### src/rtl/cpu_pila_pkg.sv
// Shared definitions for the cpu_pila stack-machine core: opcodes, instruction
// field positions and the decoded-instruction payload.
package cpu_pila_pkg;

    localparam int unsigned IW      = 16;
    localparam int unsigned NREG    = 16;
    localparam int unsigned RIDX_W  = 4;

    localparam int unsigned OP_MSB  = 15;
    localparam int unsigned OP_LSB  = 12;
    localparam int unsigned RD_MSB  = 11;
    localparam int unsigned RD_LSB  = 8;
    localparam int unsigned RA_MSB  = 7;
    localparam int unsigned RA_LSB  = 4;
    localparam int unsigned RB_MSB  = 3;
    localparam int unsigned RB_LSB  = 0;
    localparam int unsigned IMM_MSB = 7;
    localparam int unsigned IMM_LSB = 0;

    typedef enum logic [3:0] {
        OP_NOP  = 4'h0,
        OP_ADD  = 4'h1,
        OP_SUB  = 4'h2,
        OP_AND  = 4'h3,
        OP_OR   = 4'h4,
        OP_NOT  = 4'h5,
        OP_LI   = 4'h6,
        OP_IN   = 4'h7,
        OP_OUT  = 4'h8,
        OP_J    = 4'h9,
        OP_JZ   = 4'hA,
        OP_JNZ  = 4'hB,
        OP_CALL = 4'hC,
        OP_RET  = 4'hD,
        OP_HALT = 4'hE,
        OP_RSV  = 4'hF
    } opcode_e;

    typedef enum logic {
        ST_RUN  = 1'b0,
        ST_HALT = 1'b1
    } state_e;

    typedef struct packed {
        opcode_e           op;
        logic [RIDX_W-1:0] rd;
        logic [RIDX_W-1:0] ra;
        logic [RIDX_W-1:0] rb;
        logic [7:0]        imm8;
    } instr_t;

    function automatic instr_t decode(input logic [IW-1:0] w);
        instr_t d;
        d.op   = opcode_e'(w[OP_MSB:OP_LSB]);
        d.rd   = w[RD_MSB:RD_LSB];
        d.ra   = w[RA_MSB:RA_LSB];
        d.rb   = w[RB_MSB:RB_LSB];
        d.imm8 = w[IMM_MSB:IMM_LSB];
        return d;
    endfunction

endpackage

### src/rtl/pila_retorno.sv
// Return-address stack for CALL/RET; the pointer counts 0..SDEPTH so full and
// empty are exact and an overflowing push or underflowing pop is ignored.
module pila_retorno #(
    parameter int unsigned AW     = 10,
    parameter int unsigned SDEPTH = 8
) (
    input  logic          clk,
    input  logic          reset,
    input  logic          push,
    input  logic          pop,
    input  logic [AW-1:0] push_data,
    output logic [AW-1:0] top,
    output logic          full,
    output logic          empty
);

    localparam int unsigned PW = $clog2(SDEPTH);
    localparam logic [PW:0] LP_FULL = (PW+1)'(SDEPTH);

    logic [AW-1:0] r_mem [SDEPTH];
    logic [PW:0]   r_sp;
    logic [PW-1:0] w_top_idx;

    assign w_top_idx = PW'(r_sp - 1'b1);
    assign top       = r_mem[w_top_idx];
    assign full      = (r_sp == LP_FULL);
    assign empty     = (r_sp == '0);

    always_ff @(posedge clk) begin
        if (reset) begin
            r_sp <= '0;
        end else if (push && !full) begin
            r_sp <= r_sp + 1'b1;
        end else if (pop && !empty) begin
            r_sp <= r_sp - 1'b1;
        end
    end

    // Storage needs no reset: entries are only read after being pushed.
    always_ff @(posedge clk) begin
        if (!reset && push && !full) begin
            r_mem[r_sp[PW-1:0]] <= push_data;
        end
    end

endmodule

### src/rtl/cpu_pila.sv
// cpu_pila: single-cycle 16-register core with a return stack and
// handshaked IN/OUT ports that stall the pc until the transfer completes.
module cpu_pila
    import cpu_pila_pkg::*;
#(
    parameter int unsigned DW     = 16,
    parameter int unsigned AW     = 10,
    parameter int unsigned SDEPTH = 8
) (
    input  logic          clk,
    input  logic          reset,
    output logic [AW-1:0] pc,
    input  logic [IW-1:0] instr,
    input  logic [DW-1:0] in_data,
    input  logic          in_valid,
    output logic          in_ready,
    output logic [DW-1:0] out_data,
    output logic          out_valid,
    input  logic          out_ready,
    output logic          z,
    output logic          ovf,
    output logic          halted,
    output logic          stack_err
);

    state_e        r_state, w_state_nxt;
    logic [AW-1:0] r_pc, w_pc_nxt, w_pc_inc, w_addr, w_top;
    logic [DW-1:0] r_regs [NREG];
    logic          r_z, r_ovf, r_err;
    logic          w_z_nxt, w_ovf_nxt, w_err_nxt;
    logic          w_we, w_push, w_pop, w_full, w_empty;
    logic          w_in_ready, w_out_valid;
    logic [DW-1:0] w_wdata, w_a, w_b, w_add, w_sub;
    instr_t        w_ins;

    assign w_ins    = decode(instr);
    assign w_addr   = instr[AW-1:0];
    assign w_pc_inc = r_pc + 1'b1;
    assign w_a      = (w_ins.ra == '0) ? '0 : r_regs[w_ins.ra];
    assign w_b      = (w_ins.rb == '0) ? '0 : r_regs[w_ins.rb];
    assign w_add    = w_a + w_b;
    assign w_sub    = w_a - w_b;

    pila_retorno #(
        .AW     (AW),
        .SDEPTH (SDEPTH)
    ) u_pila (
        .clk       (clk),
        .reset     (reset),
        .push      (w_push),
        .pop       (w_pop),
        .push_data (w_pc_inc),
        .top       (w_top),
        .full      (w_full),
        .empty     (w_empty)
    );

    // Next-state, next-pc, writeback and handshake decode.
    always_comb begin
        w_state_nxt = r_state;
        w_pc_nxt    = r_pc;
        w_we        = 1'b0;
        w_wdata     = '0;
        w_z_nxt     = r_z;
        w_ovf_nxt   = r_ovf;
        w_err_nxt   = r_err;
        w_push      = 1'b0;
        w_pop       = 1'b0;
        w_in_ready  = 1'b0;
        w_out_valid = 1'b0;
        if (r_state == ST_RUN) begin
            w_pc_nxt = w_pc_inc;
            case (w_ins.op)
                OP_ADD: begin
                    w_we      = 1'b1;
                    w_wdata   = w_add;
                    w_z_nxt   = (w_add == '0);
                    w_ovf_nxt = (w_a[DW-1] == w_b[DW-1]) && (w_add[DW-1] != w_a[DW-1]);
                end
                OP_SUB: begin
                    w_we      = 1'b1;
                    w_wdata   = w_sub;
                    w_z_nxt   = (w_sub == '0);
                    w_ovf_nxt = (w_a[DW-1] != w_b[DW-1]) && (w_sub[DW-1] != w_a[DW-1]);
                end
                OP_AND: begin
                    w_we    = 1'b1;
                    w_wdata = w_a & w_b;
                    w_z_nxt = ((w_a & w_b) == '0);
                end
                OP_OR: begin
                    w_we    = 1'b1;
                    w_wdata = w_a | w_b;
                    w_z_nxt = ((w_a | w_b) == '0);
                end
                OP_NOT: begin
                    w_we    = 1'b1;
                    w_wdata = ~w_a;
                    w_z_nxt = (~w_a == '0);
                end
                OP_LI: begin
                    w_we    = 1'b1;
                    w_wdata = DW'(w_ins.imm8);
                end
                OP_IN: begin
                    if (in_valid) begin
                        w_in_ready = 1'b1;
                        w_we       = 1'b1;
                        w_wdata    = in_data;
                    end else begin
                        w_pc_nxt = r_pc;
                    end
                end
                OP_OUT: begin
                    w_out_valid = 1'b1;
                    if (!out_ready) w_pc_nxt = r_pc;
                end
                OP_J:   w_pc_nxt = w_addr;
                OP_JZ:  if (r_z)  w_pc_nxt = w_addr;
                OP_JNZ: if (!r_z) w_pc_nxt = w_addr;
                OP_CALL: begin
                    if (w_full) begin
                        w_err_nxt   = 1'b1;
                        w_state_nxt = ST_HALT;
                        w_pc_nxt    = r_pc;
                    end else begin
                        w_push   = 1'b1;
                        w_pc_nxt = w_addr;
                    end
                end
                OP_RET: begin
                    if (w_empty) begin
                        w_err_nxt   = 1'b1;
                        w_state_nxt = ST_HALT;
                        w_pc_nxt    = r_pc;
                    end else begin
                        w_pop    = 1'b1;
                        w_pc_nxt = w_top;
                    end
                end
                OP_HALT: begin
                    w_state_nxt = ST_HALT;
                    w_pc_nxt    = r_pc;
                end
                default: ;
            endcase
        end
    end

    always_ff @(posedge clk) begin
        if (reset) begin
            r_state <= ST_RUN;
            r_pc    <= '0;
            r_z     <= 1'b0;
            r_ovf   <= 1'b0;
            r_err   <= 1'b0;
        end else begin
            r_state <= w_state_nxt;
            r_pc    <= w_pc_nxt;
            r_z     <= w_z_nxt;
            r_ovf   <= w_ovf_nxt;
            r_err   <= w_err_nxt;
        end
    end

    // Register file; r0 is never written so it stays zero.
    always_ff @(posedge clk) begin
        if (reset) begin
            for (int i = 0; i < NREG; i++) r_regs[i] <= '0;
        end else if (w_we && (w_ins.rd != '0)) begin
            r_regs[w_ins.rd] <= w_wdata;
        end
    end

    assign pc        = r_pc;
    assign z         = r_z;
    assign ovf       = r_ovf;
    assign halted    = (r_state == ST_HALT);
    assign stack_err = r_err;
    assign in_ready  = w_in_ready;
    assign out_valid = w_out_valid;
    assign out_data  = w_a;

endmodule

### config.mk
export PLATFORM = ihp-sg13g2
export DESIGN_NAME = cpu_pila
export DESIGN_NICKNAME = d
export VERILOG_FILES = /design/src/rtl/cpu_pila_pkg.sv /design/src/rtl/pila_retorno.sv /design/src/rtl/cpu_pila.sv
export SDC_FILE = /design/constraint.sdc
export NUM_CORES = 1
export LEC_CHECK = 0
export ABC_AREA = 1
export ABC_CLOCK_PERIOD_IN_PS = 2700
export BUFFER_PORTS_ARGS = -buffer_cell sg13g2_buf_1
export CELL_PAD_IN_SITES_DETAIL_PLACEMENT = 1
export CELL_PAD_IN_SITES_GLOBAL_PLACEMENT = 1
export CORE_MARGIN = 17
export CORE_UTILIZATION = 44
export DETAILED_ROUTE_END_ITERATION = 12
export PLACE_DENSITY = 0.84
export SLEW_MARGIN = 20
export SYNTH_ARGS = -nofsm -noshare
export SYNTH_HDL_FRONTEND = slang
export SYNTH_HIERARCHICAL = 1
export SYNTH_SLANG_ARGS = --single-unit
### constraint.sdc
create_clock -name clk -period 2.7 [get_ports clk]
set_clock_uncertainty 0.1 [all_clocks]
set_input_delay 0.27 -clock clk [delete_from_list [all_inputs] [get_ports clk]]
set_output_delay 0.27 -clock clk [all_outputs]
set_load 0.01 [all_outputs]
==> metrics.cfg, run 1 <==
[job]
drv_cap = 0

[worst_setup_path]
crit_path_end_kind = register
worst_ep_required_time_ns = 2.71
crit_path_max_fanout = 8
r2r_cells = 29
worstSetupPathType = input port to register
start_kind = input port
cpPeakStageDelay_ns = 0.21
arrival_ns = 3.55
crit_path_top_delay_cell = o21ai_1

[clocking]
insertion_delay_ns = 0.30
cts_made_buffers = 52
clock_sinks = 338
cts_buffer_depth = 3
cts_tree = done
clk_pin_slew_ns = 0.03
h-tree-depth = 3
cts-root-buf = buf_16

[sta]
tightest_slew_ns = 0.619
finalHoldViolations = 0
final.period_utilization = 1.31
setup_ws_ns = -0.849
max_freq_mhz = 282
drv_fanout = 0
post-route-min-period_ns = 3.55
slew_headroom = 0.753
grt_setup_unrepaired = yes
setup_viol = 203
drv_slew = 0
fin_hold_ws_ns = 0.185

[synth]
syn_area_per_cell_sq_um = 13.5
synth_top_area_cell = dfrbpq_1
synth_cell_type_count = 40
ys_ff_latch = 338
synth_ff_type = dfrbpq_1
syn-cell-area_sq_um = 39200
synth_top_area_frac = 0.423
synthTopCellsByArea = dfrbpq_1, nand2_1, o21ai_1, a21oi_1, nand3_1
netlist_instances = 2906
seq_area_frac_synth = 0.423
yosysWarnings = 4

[die]
chipHeight_um = 332
taps = 0
num_rows = 78
start_util = 0.446
die_x_um = 332
fp.coreArea_sq_um = 87900
pin_count = 68
die_area_sq_um = 111000

[run_status]
violations = setup timing
status = finished with violations

[detailed_routing]
routedWlPerCell_um = 36.3
drtIter0Drc = 2699
wirelength_mm = 140
wl_metal4_mm = 22.2
metal2_length_mm = 67.5
first_pass_iters = 5
viasPerCell = 6.83
wl_metal3_mm = 50.2
drt.antenna.violating_nets = 0
drc_errors = 0
vias = 26416

[placed_design]
gp_congestion = 0.529
dpl.hpwl_mm = 92.9
portBuffers = 67

[final_layout]
n_fill_cell = 6394
fin_nets = 3897
final_cell_mix = buf_1, nand2_1, o21ai_1
final_common_cell = buf_1
post_route_cells_drive_above_1_share = 0.112
diodes = 0
final_util = 0.565
syn_to_final_growth_pct = 26.6

[global_routing]
grt_pass1_wl_mm = 194
grt_use_total = 0.151
grt_overflow = 0
grt_max_degree = 9
grt_pass1_vias = 24877
antenna_found_initial = 1

[power]
power_density_nw_per_um2 = 278
p_leak_nw = 2210
total_power_w = 0.0138
ir_drop_uv = 7070

[hold_path]
min_path_cells = 3
hp-class = input port to register

-- registers in the layout, indices dropped and copies added (netlist names) --
signal and count:
stack_err 1, pc 10, u_pila/r_mem 80, halted 1, z 1, ovf 1, r_regs 240, u_pila/r_sp 4
-- logic make-up after synthesis --
family	share of synthesized area
other	0.000370
xor gates and xnor gates	0.0137
AOI/OAI and AO/OA	0.196
buffers and inverters	0.111
and+or+nand+nor	0.253
DFF	0.423
muxes	0.00278
-- timing repair --
action	CTS	global route
pin swaps	43	67
setup endpoints to repair	121	213
hold buffers	0	0
gates cloned	0	0
resized for setup	92	113
setup buffers	132	64
-- area by class of cell --
type,count,area (sq um),share of cell area
Clock buffer,58,2630,0.0530
Inverter,236,1430,0.0288
Multi-Input combinational cell,2064,18500,0.373
Sequential cell,338,16600,0.334
Tie cell,338,2450,0.0494
Timing Repair Buffer,831,8010,0.161
-- where the power goes --
part           internal (W)  switching (W)  total [W]
sequential          0.00689      0.0000469    0.00693
clock               0.00312        0.00172    0.00484
combinational      0.000753        0.00125    0.00201
total                0.0108        0.00302     0.0138
-- cells in the mapped netlist (all sizes together) (9+ instances only) --
cell type  instances
a221oi            30
a21oi            201
nand4             18
nand3b             9
xnor2             24
inv              236
nand2b            52
nor3              26
nand2            708
nor2             146
buf              266
dfrbpq           338
nor4              10
nor2b             37
o21ai            470
a22oi             89
xor2              13
a21o              15
nand3            196
-- through the flow --
stage | setup WS [ns] | TNS [ns] | instance area [sq um] | cells
floorplan | -0.0741 | -1.27 | 41700 | 3242
global placement | -0.555 | -56.51 | 44700 | 3659
detailed placement | -0.803 | -83.76 | 44700 | 3659
CTS | -0.263 | -17.71 | 48800 | 3841
global route | -0.911 | -109.03 | 49600 | 3865
finish | -0.849 | -97.20 | 49600 | 3865
-- worst max-delay path, delay by kind of cell --
family	cells	cell delay [ns]
buf+inv	8	0.64
simple gates	13	1.26
xor+xnor	1	0.09
compound gates	9	1.25
-- layer usage --
metal	share of wire	GRT usage
Metal2	0.48	0.392
Metal3	0.36	0.197
Metal4	0.16	0.0417
Metal5	0.0019	0
-- worst paths after layout --
kind                                     start                            to  slack (ns)
hold reg to reg   u_pila/r_mem[2][2]$_DFFE_PP_  u_pila/r_mem[2][2]$_DFFE_PP_        0.19
setup / recovery                      instr[0]  r_regs[12][12]$_SDFFCE_PN0P_       -0.85
setup reg to reg   r_regs[14][2]$_SDFFCE_PN0P_                z$_SDFFE_PP0P_       -0.78
hold / removal                        instr[8]            pc[8]$_SDFFE_PP0P_        0.18
No activity file was read; power rests on OpenSTA's default activity.
==> run 2: changes to the inputs <==
--- a/config.mk
+++ b/config.mk
@@ -8,10 +8,10 @@
 export ABC_AREA = 1
 export ABC_CLOCK_PERIOD_IN_PS = 2700
 export BUFFER_PORTS_ARGS = -buffer_cell sg13g2_buf_1
-export CELL_PAD_IN_SITES_DETAIL_PLACEMENT = 1
-export CELL_PAD_IN_SITES_GLOBAL_PLACEMENT = 1
+export CELL_PAD_IN_SITES_DETAIL_PLACEMENT = 2
+export CELL_PAD_IN_SITES_GLOBAL_PLACEMENT = 2
 export CORE_MARGIN = 17
-export CORE_UTILIZATION = 44
+export CORE_UTILIZATION = 36
 export DETAILED_ROUTE_END_ITERATION = 12
 export PLACE_DENSITY = 0.84
 export SLEW_MARGIN = 20
==> run 2 against run 1 <==
The flow still finishes with violations (setup timing). Clock-buffer cell count unchanged. Worst setup slack better by 0.039 ns. Non-clock buffer count down 80. Final area down 2.1%. Critical endpoint is now r_regs[6][15]$_SDFFCE_PN0P_. Largest cell class unchanged. Largest power group unchanged. Highest routed layer unchanged.
==> metrics.cfg, run 2 (synthesis gave the netlist of run 1 again) <==
[sta]
max_freq_mhz = 285  ; was 282 MHz
grt_setup_unrepaired = yes  ; unchanged
drv_fanout = 0  ; unchanged
setup_tns_ns = -105.95  ; was -97.20 ns
setup_ws_ns = -0.809  ; was -0.849 ns
finalHoldViolations = 0  ; unchanged
post-route-min-period_ns = 3.51  ; was 3.55 ns
setup_viol = 211  ; was 203
tightest_slew_ns = 0.667  ; was 0.619 ns
slew_headroom = 0.734  ; was 0.753
final.period_utilization = 1.30  ; was 1.31
drv_slew = 0  ; unchanged

[die]
num_rows = 86  ; was 78
pin_count = 68  ; unchanged
start_util = 0.366  ; was 0.446
fp.coreArea_sq_um = 107000  ; was 87900 sq um
chipHeight_um = 364  ; was 332 um
die_x_um = 364  ; was 332 um
taps = 0  ; unchanged
die_area_sq_um = 132000  ; was 111000 sq um

[final_layout]
largest_reg_flops = 240  ; unchanged
final_common_cell = nand2_1  ; was buf_1
diodes = 0  ; unchanged
final_cells = 3785  ; was 3865
n_fill_cell = 7311  ; was 6394
syn_to_final_growth_pct = 24.0  ; was 26.6%
regArea_sq_um = 16600  ; unchanged
top_register = r_regs  ; unchanged
multi_input_area_sq_um = 18600  ; was 18500 sq um
post_route_cells_drive_above_1_share = 0.113  ; was 0.112
fin_nets = 3817  ; was 3897
final_cell_mix = nand2_1, buf_1, o21ai_1  ; was buf_1, nand2_1, o21ai_1

[job]
drv_cap = 0  ; unchanged

[global_routing]
grt_use_total = 0.150  ; was 0.151
grt_overflow = 0  ; unchanged
grt_pass1_wl_mm = 224  ; was 194 mm
grt_pass1_vias = 25808  ; was 24877
grt_max_degree = 9  ; unchanged
antenna_found_initial = 0  ; was 1

[detailed_routing]
first_pass_iters = 5  ; unchanged
wl_metal4_mm = 19.0  ; was 22.2 mm
wl_metal3_mm = 60.9  ; was 50.2 mm
drtIter0Drc = 2625  ; was 2699
wirelength_mm = 162  ; was 140 mm
drc_errors = 0  ; unchanged
metal2_length_mm = 81.8  ; was 67.5 mm
routedWlPerCell_um = 42.8  ; was 36.3 um
drt.antenna.violating_nets = 0  ; unchanged
vias = 26241  ; was 26416
viasPerCell = 6.93  ; was 6.83

[worst_setup_path]
cpPeakStageDelay_ns = 0.27  ; was 0.21 ns
worst_ep_required_time_ns = 2.76  ; was 2.71 ns
start_kind = input port  ; unchanged
crit_path_max_fanout = 8  ; unchanged
arrival_ns = 3.57  ; was 3.55 ns
crit_path_end_kind = register  ; unchanged
worstSetupPathType = input port to register  ; unchanged
path_common_cell = nand2_2
crit_path_top_delay_cell = nand4_1  ; was o21ai_1

[clocking]
insertion_delay_ns = 0.30  ; about the same
cts_tree = done  ; unchanged
cts_buffer_depth = 3  ; unchanged
h-tree-depth = 3  ; unchanged
cts_made_buffers = 52  ; unchanged
cts-root-buf = buf_16  ; unchanged
holdBufCountCts = 0  ; unchanged
clock_sinks = 338  ; unchanged
clk_pin_slew_ns = 0.03  ; about the same

[run_status]
status = finished with violations  ; unchanged
violations = setup timing  ; unchanged

[placed_design]
dp_cells = 3630  ; was 3659
gp_congestion = 0.524  ; was 0.529
portBuffers = 67  ; unchanged
dpl.hpwl_mm = 108  ; was 92.9 mm

[hold_path]
hp-class = register to register  ; was input port to register

[power]
ir_drop_uv = 11500  ; was 7070 uV
p_leak_nw = 3830  ; was 2210 nW
power_density_nw_per_um2 = 285  ; was 278 nW/um^2

## run 2: metal layers
layer,track usage,vias to the layer above,part of all wire
Metal5,0,-,0.0015
Metal4,0.0271,45,0.12
Metal3,0.204,1809,0.38
Metal2,0.391,13075,0.51
Metal1,-,11312,-
## run 2: repair_timing
item,in CTS,in global routing
setup buffers,85,30
gates resized for setup,86,82
setup endpoints to repair,142,242
pin swaps,65,66
## run 2: layout make-up
type / count / area share
multi-input combinational: 2064 / 0.383
inverter: 236 / 0.0286
timing repair buffer: 751 / 0.142
clock buffer: 58 / 0.0541
tie: 338 / 0.0505
sequential: 338 / 0.341
## run 2: stage by stage
step,hold WS (ns),setup WS [ns],power [W],instance area [sq um],util
final,0.186,-0.809,0.0138,48600,0.454
after global routing,0.189,-0.910,0.0141,48600,0.454
after CTS,0.161,-0.248,0.0135,48100,0.449
after detailed placement,0.181,-0.856,0.00862,44500,0.416
after global placement,0.175,-0.605,0.00854,44500,0.415
after floorplan,0.164,-0.0741,0.00791,41700,-
## run 2: worst paths after layout
path	startpoint	end	slack, ns	cells after the start
setup / recovery	instr[6]	r_regs[6][15]$_SDFFCE_PN0P_	-0.81	31
setup reg to reg	r_regs[12][1]$_SDFFCE_PN0P_	r_regs[6][15]$_SDFFCE_PN0P_	-0.78	30
hold / removal	u_pila/r_mem[2][1]$_DFFE_PP_	u_pila/r_mem[2][1]$_DFFE_PP_	0.19	2
hold reg to reg	u_pila/r_mem[2][1]$_DFFE_PP_	u_pila/r_mem[2][1]$_DFFE_PP_	0.19	2
## run 2: report_power, final
part | internal (W) | switching [W]
Combinational | 0.000657 | 0.00135
Sequential | 0.00689 | 0.0000454
Clock | 0.00312 | 0.00176
## run 2: worst max-delay path: cells and delay by family
| family | cells | cell delay [ns] |
|---|---|---|
| compound gates | 6 | 0.85 |
| xor+xnor | 1 | 0.18 |
| buf+inv | 6 | 0.65 |
| simple gates | 18 | 1.61 |
==> run 3: changes to the inputs <==
--- a/config.mk
+++ b/config.mk
@@ -5,14 +5,13 @@
 export SDC_FILE = /design/constraint.sdc
 export NUM_CORES = 1
 export LEC_CHECK = 0
-export ABC_AREA = 1
 export ABC_CLOCK_PERIOD_IN_PS = 2700
-export BUFFER_PORTS_ARGS = -buffer_cell sg13g2_buf_1
 export CELL_PAD_IN_SITES_DETAIL_PLACEMENT = 2
 export CELL_PAD_IN_SITES_GLOBAL_PLACEMENT = 2
 export CORE_MARGIN = 17
-export CORE_UTILIZATION = 36
+export CORE_UTILIZATION = 40
 export DETAILED_ROUTE_END_ITERATION = 12
+export DONT_BUFFER_PORTS = 1
 export PLACE_DENSITY = 0.84
 export SLEW_MARGIN = 20
 export SYNTH_ARGS = -nofsm -noshare
==> run 3 against run 2 <==
The run ends with hold timing, setup timing unresolved. Area after synthesis is 6.5% higher. Non-clock buffer count decreased by 141. Final area up 3.2%. Synthesized cell count is 17% lower. Die area fell by 3.7%. Worst setup slack got worse by 0.062 ns. Via count down 5.3%. Critical endpoint is now r_regs[3][15]$_SDFFCE_PN0P_. Highest routed layer unchanged.
==> metrics.cfg, run 3 <==
[run_status]
violations = hold timing, setup timing  ; was setup timing
status = finished with violations  ; unchanged

[power]
total_power_w = 0.0132  ; was 0.0138 W
p_sw_w = 0.00263  ; was 0.00315 W
p_int_w = 0.0106  ; was 0.0107 W
p_leak_nw = 3550  ; was 3830 nW
power_density_nw_per_um2 = 264  ; was 285 nW/um^2
combPwrFrac = 0.097  ; was 0.145
power_frac_clock = 0.380  ; was 0.354
ir_drop_uv = 27800  ; was 11500 uV
netSwitchingFraction = 0.199  ; was 0.228
share_seq_of_total_power = 0.523  ; was 0.501

[sta]
post-route-min-period_ns = 3.57  ; was 3.51 ns
drv_fanout = 0  ; unchanged
fin_hold_ws_ns = -0.0247  ; was 0.186 ns
slew_headroom = 0.719  ; was 0.734
setup_viol = 217  ; was 211
tightest_slew_ns = 0.704  ; was 0.667 ns
finalHoldViolations = 2  ; was 0
grt_setup_unrepaired = yes  ; unchanged
final.period_utilization = 1.32  ; was 1.30
drv_slew = 0  ; unchanged
setup_ws_ns = -0.871  ; was -0.809 ns
max_freq_mhz = 280  ; was 285 MHz

[final_layout]
diodes = 0  ; unchanged
final_common_cell = buf_1  ; was nand2_1
syn_to_final_growth_pct = 20.1  ; was 24.0%
final_cell_mix = buf_1, tiehi, dfrbpq_1  ; was nand2_1, buf_1, o21ai_1
post_route_cells_drive_above_1_share = 0.122  ; was 0.113
top_register = r_regs  ; unchanged
fin_nets = 3169  ; was 3817
largest_reg_flops = 240  ; unchanged
final_cell_area_sq_um = 50100  ; was 48600 sq um

[die]
pin_count = 68  ; unchanged
taps = 0  ; unchanged
start_util = 0.408  ; was 0.366
num_rows = 84  ; was 86
die_x_um = 357  ; was 364 um
fp.coreArea_sq_um = 102000  ; was 107000 sq um
die_area_sq_um = 127000  ; was 132000 sq um
chipHeight_um = 357  ; was 364 um

[synth]
yosysWarnings = 4  ; unchanged
synthTopCellsByArea = dfrbpq_1, mux4_1, mux2_1, o21ai_1, nand2_1  ; was dfrbpq_1, nand2_1, o21ai_1, a21oi_1, nand3_1
synth_ff_type = dfrbpq_1  ; unchanged
yosysMostFrequentCell = dfrbpq_1  ; was nand2_1
netlist_instances = 2425  ; was 2906
synth_comb_area_leader = multiplexers  ; was simple AND/OR/NAND/NOR gates
synth_xor_xnor_area_share = 0.0163  ; was 0.0137
synthMuxAreaShare = 0.192  ; was 0.00278
synthSimpleGateAreaFrac = 0.188  ; was 0.253
synth_commonest_cells = dfrbpq_1, o21ai_1, nand2_1  ; was nand2_1, o21ai_1, dfrbpq_1
ys_ff_latch = 338  ; unchanged
syn-cell-area_sq_um = 41700  ; was 39200 sq um
seq_area_frac_synth = 0.397  ; was 0.423
synth_top_area_cell = dfrbpq_1  ; unchanged
syn_area_per_cell_sq_um = 17.2  ; was 13.5 sq um
synth-compound-area-share = 0.118  ; was 0.196
synth_cell_type_count = 43  ; was 40
synth_top_area_frac = 0.397  ; was 0.423

[detailed_routing]
metal2_length_mm = 81.3  ; was 81.8 mm
vias = 24854  ; was 26241
routedWlPerCell_um = 51.4  ; was 42.8 um
wirelength_mm = 161  ; was 162 mm
drt.antenna.violating_nets = 0  ; unchanged
wl_metal3_mm = 60.7  ; was 60.9 mm
viasPerCell = 7.92  ; was 6.93
drc_errors = 0  ; unchanged
drtIter0Drc = 2661  ; was 2625
first_pass_iters = 5  ; unchanged
wl_metal4_mm = 19.0  ; about the same

[hold_path]
hp-class = input port to register  ; was register to register
hold_path.startpoint = reset  ; was u_pila/r_mem[2][1]$_DFFE_PP_

[placed_design]
placed_area_sq_um = 45500  ; was 44500 sq um
gp_congestion = 0.457  ; was 0.524
portBuffers = 0  ; was 67
dpl.hpwl_mm = 83.4  ; was 108 mm

[global_routing]
grt_pass1_wl_mm = 207  ; was 224 mm
grt_pass1_vias = 23307  ; was 25808
grt_max_degree = 264  ; was 9
grt_overflow = 0  ; unchanged
antenna_found_initial = 0  ; unchanged
grt_use_total = 0.143  ; was 0.150

[worst_setup_path]
crit_path_max_fanout = 4  ; was 8
crit_path_end_kind = register  ; unchanged
rr_startpoint = r_regs[4][0]$_SDFFCE_PN0P_  ; was r_regs[12][1]$_SDFFCE_PN0P_
arrival_ns = 3.64  ; was 3.57 ns
start_kind = register  ; was input port
crit_path_start = r_regs[4][0]$_SDFFCE_PN0P_  ; was instr[6]
worstSetupPathType = register to register  ; was input port to register
r2r_slack_ns = -0.87  ; was -0.78 ns
worst_ep_required_time_ns = 2.77  ; was 2.76 ns

[clocking]
cts_made_buffers = 52  ; unchanged
insertion_delay_ns = 0.30  ; about the same
clk_pin_slew_ns = 0.03  ; about the same
cts_buffer_depth = 3  ; unchanged
clock_sinks = 338  ; unchanged
h-tree-depth = 3  ; unchanged
cts_tree = done  ; unchanged
cts-root-buf = buf_16  ; unchanged

[job]
drv_cap = 0  ; unchanged

run 3: cell types whose count changed after synthesis, sizes merged, moves of 137 or more:
| cell | previous run | this run |
|---|---|---|
| a21oi | 201 | 64 |
| inv | 236 | 51 |
| mux2 | 6 | 212 |
| nand2 | 708 | 231 |
| nand3 | 196 | 55 |
| o21ai | 470 | 272 |
run 3: kinds of logic after synthesis:
logic type,after synthesis
AO/OA/AOI/OAI,483
XOR/XNOR,47
buffers and inverters,343
flip-flops,338
multiplexers,321
other,2
AND/OR/NAND/NOR,891
run 3: cell type report:
type | instances | area (sq um)
Clock buffer | 58 | 2630
Multi-Input combinational cell | 1742 | 22100
Timing Repair Buffer | 610 | 6120
Sequential cell | 338 | 16600
Inverter | 51 | 287
Fill cell | 6296 | 52300
Tie cell | 338 | 2450
run 3: power groups by stage:
stage,Clock [W],Sequential (W),Combinational [W]
2_1_floorplan,0,0.00696,0.000844
3_3_place_gp,0,0.00698,0.000968
3_5_place_dp,0,0.00698,0.00100
4_1_cts,0.00482,0.00693,0.00106
5_1_grt,0.00516,0.00693,0.00136
6_report,0.00503,0.00693,0.00128
run 3: per-stage QoR:
stage	util	hold WS, ns	setup TNS, ns	cells	setup slack [ns]
4_1_cts	0.477	0.00335	-40.35	3097	-0.444
2_1_floorplan	-	0.184	-13.90	2761	-0.233
3_5_place_dp	0.444	0.207	-105.01	2997	-0.787
6_report	0.489	-0.0247	-112.76	3137	-0.871
5_1_grt	0.489	0.0243	-147.12	3137	-1.06
3_3_place_gp	0.444	0.196	-73.09	2996	-0.660
run 3: metal layers:
layer | GRT usage | vias up | part of all wire
Metal5 | 0 | - | 0.0014
Metal4 | 0.0168 | 29 | 0.12
Metal3 | 0.193 | 2041 | 0.38
Metal2 | 0.383 | 12741 | 0.50
Metal1 | - | 10043 | -
run 3: final timing paths:
kind                                        to  cells after the start
hold / removal          stack_err$_SDFFE_PP0P_                      1
hold reg to reg   u_pila/r_mem[5][7]$_DFFE_PP_                      1
setup reg to reg   r_regs[3][15]$_SDFFCE_PN0P_                     21
setup / recovery   r_regs[3][15]$_SDFFCE_PN0P_                     21
run 3: worst max-delay path: stages, from the launching register on:
cell and delay [ns]:
dfrbpq_1 0.20, buf_1 0.14, mux4_1 0.24, nor2_2 0.07
buf_1 0.08, buf_1 0.07, nor3_1 0.14, o21ai_1 0.13
a221oi_1 0.22, nand3b_1 0.16, o21ai_1 0.15, nand4_1 0.11
nand4_1 0.34, and4_2 0.23, buf_2 0.10, or3_1 0.15
o21ai_1 0.08, a221oi_1 0.12, o21ai_1 0.21, buf_4 0.19
buf_2 0.10, mux2_1 0.12
run 3: repair_timing:
| action | CTS | global route |
|---|---|---|
| pin swaps | 62 | 71 |
| endpoints found under the setup margin | 185 | 232 |
| resized for setup | 77 | 159 |
| endpoints found under the hold margin | 3 | 1 |
| setup buffers | 42 | 48 |
| hold buffers | 3 | 1 |
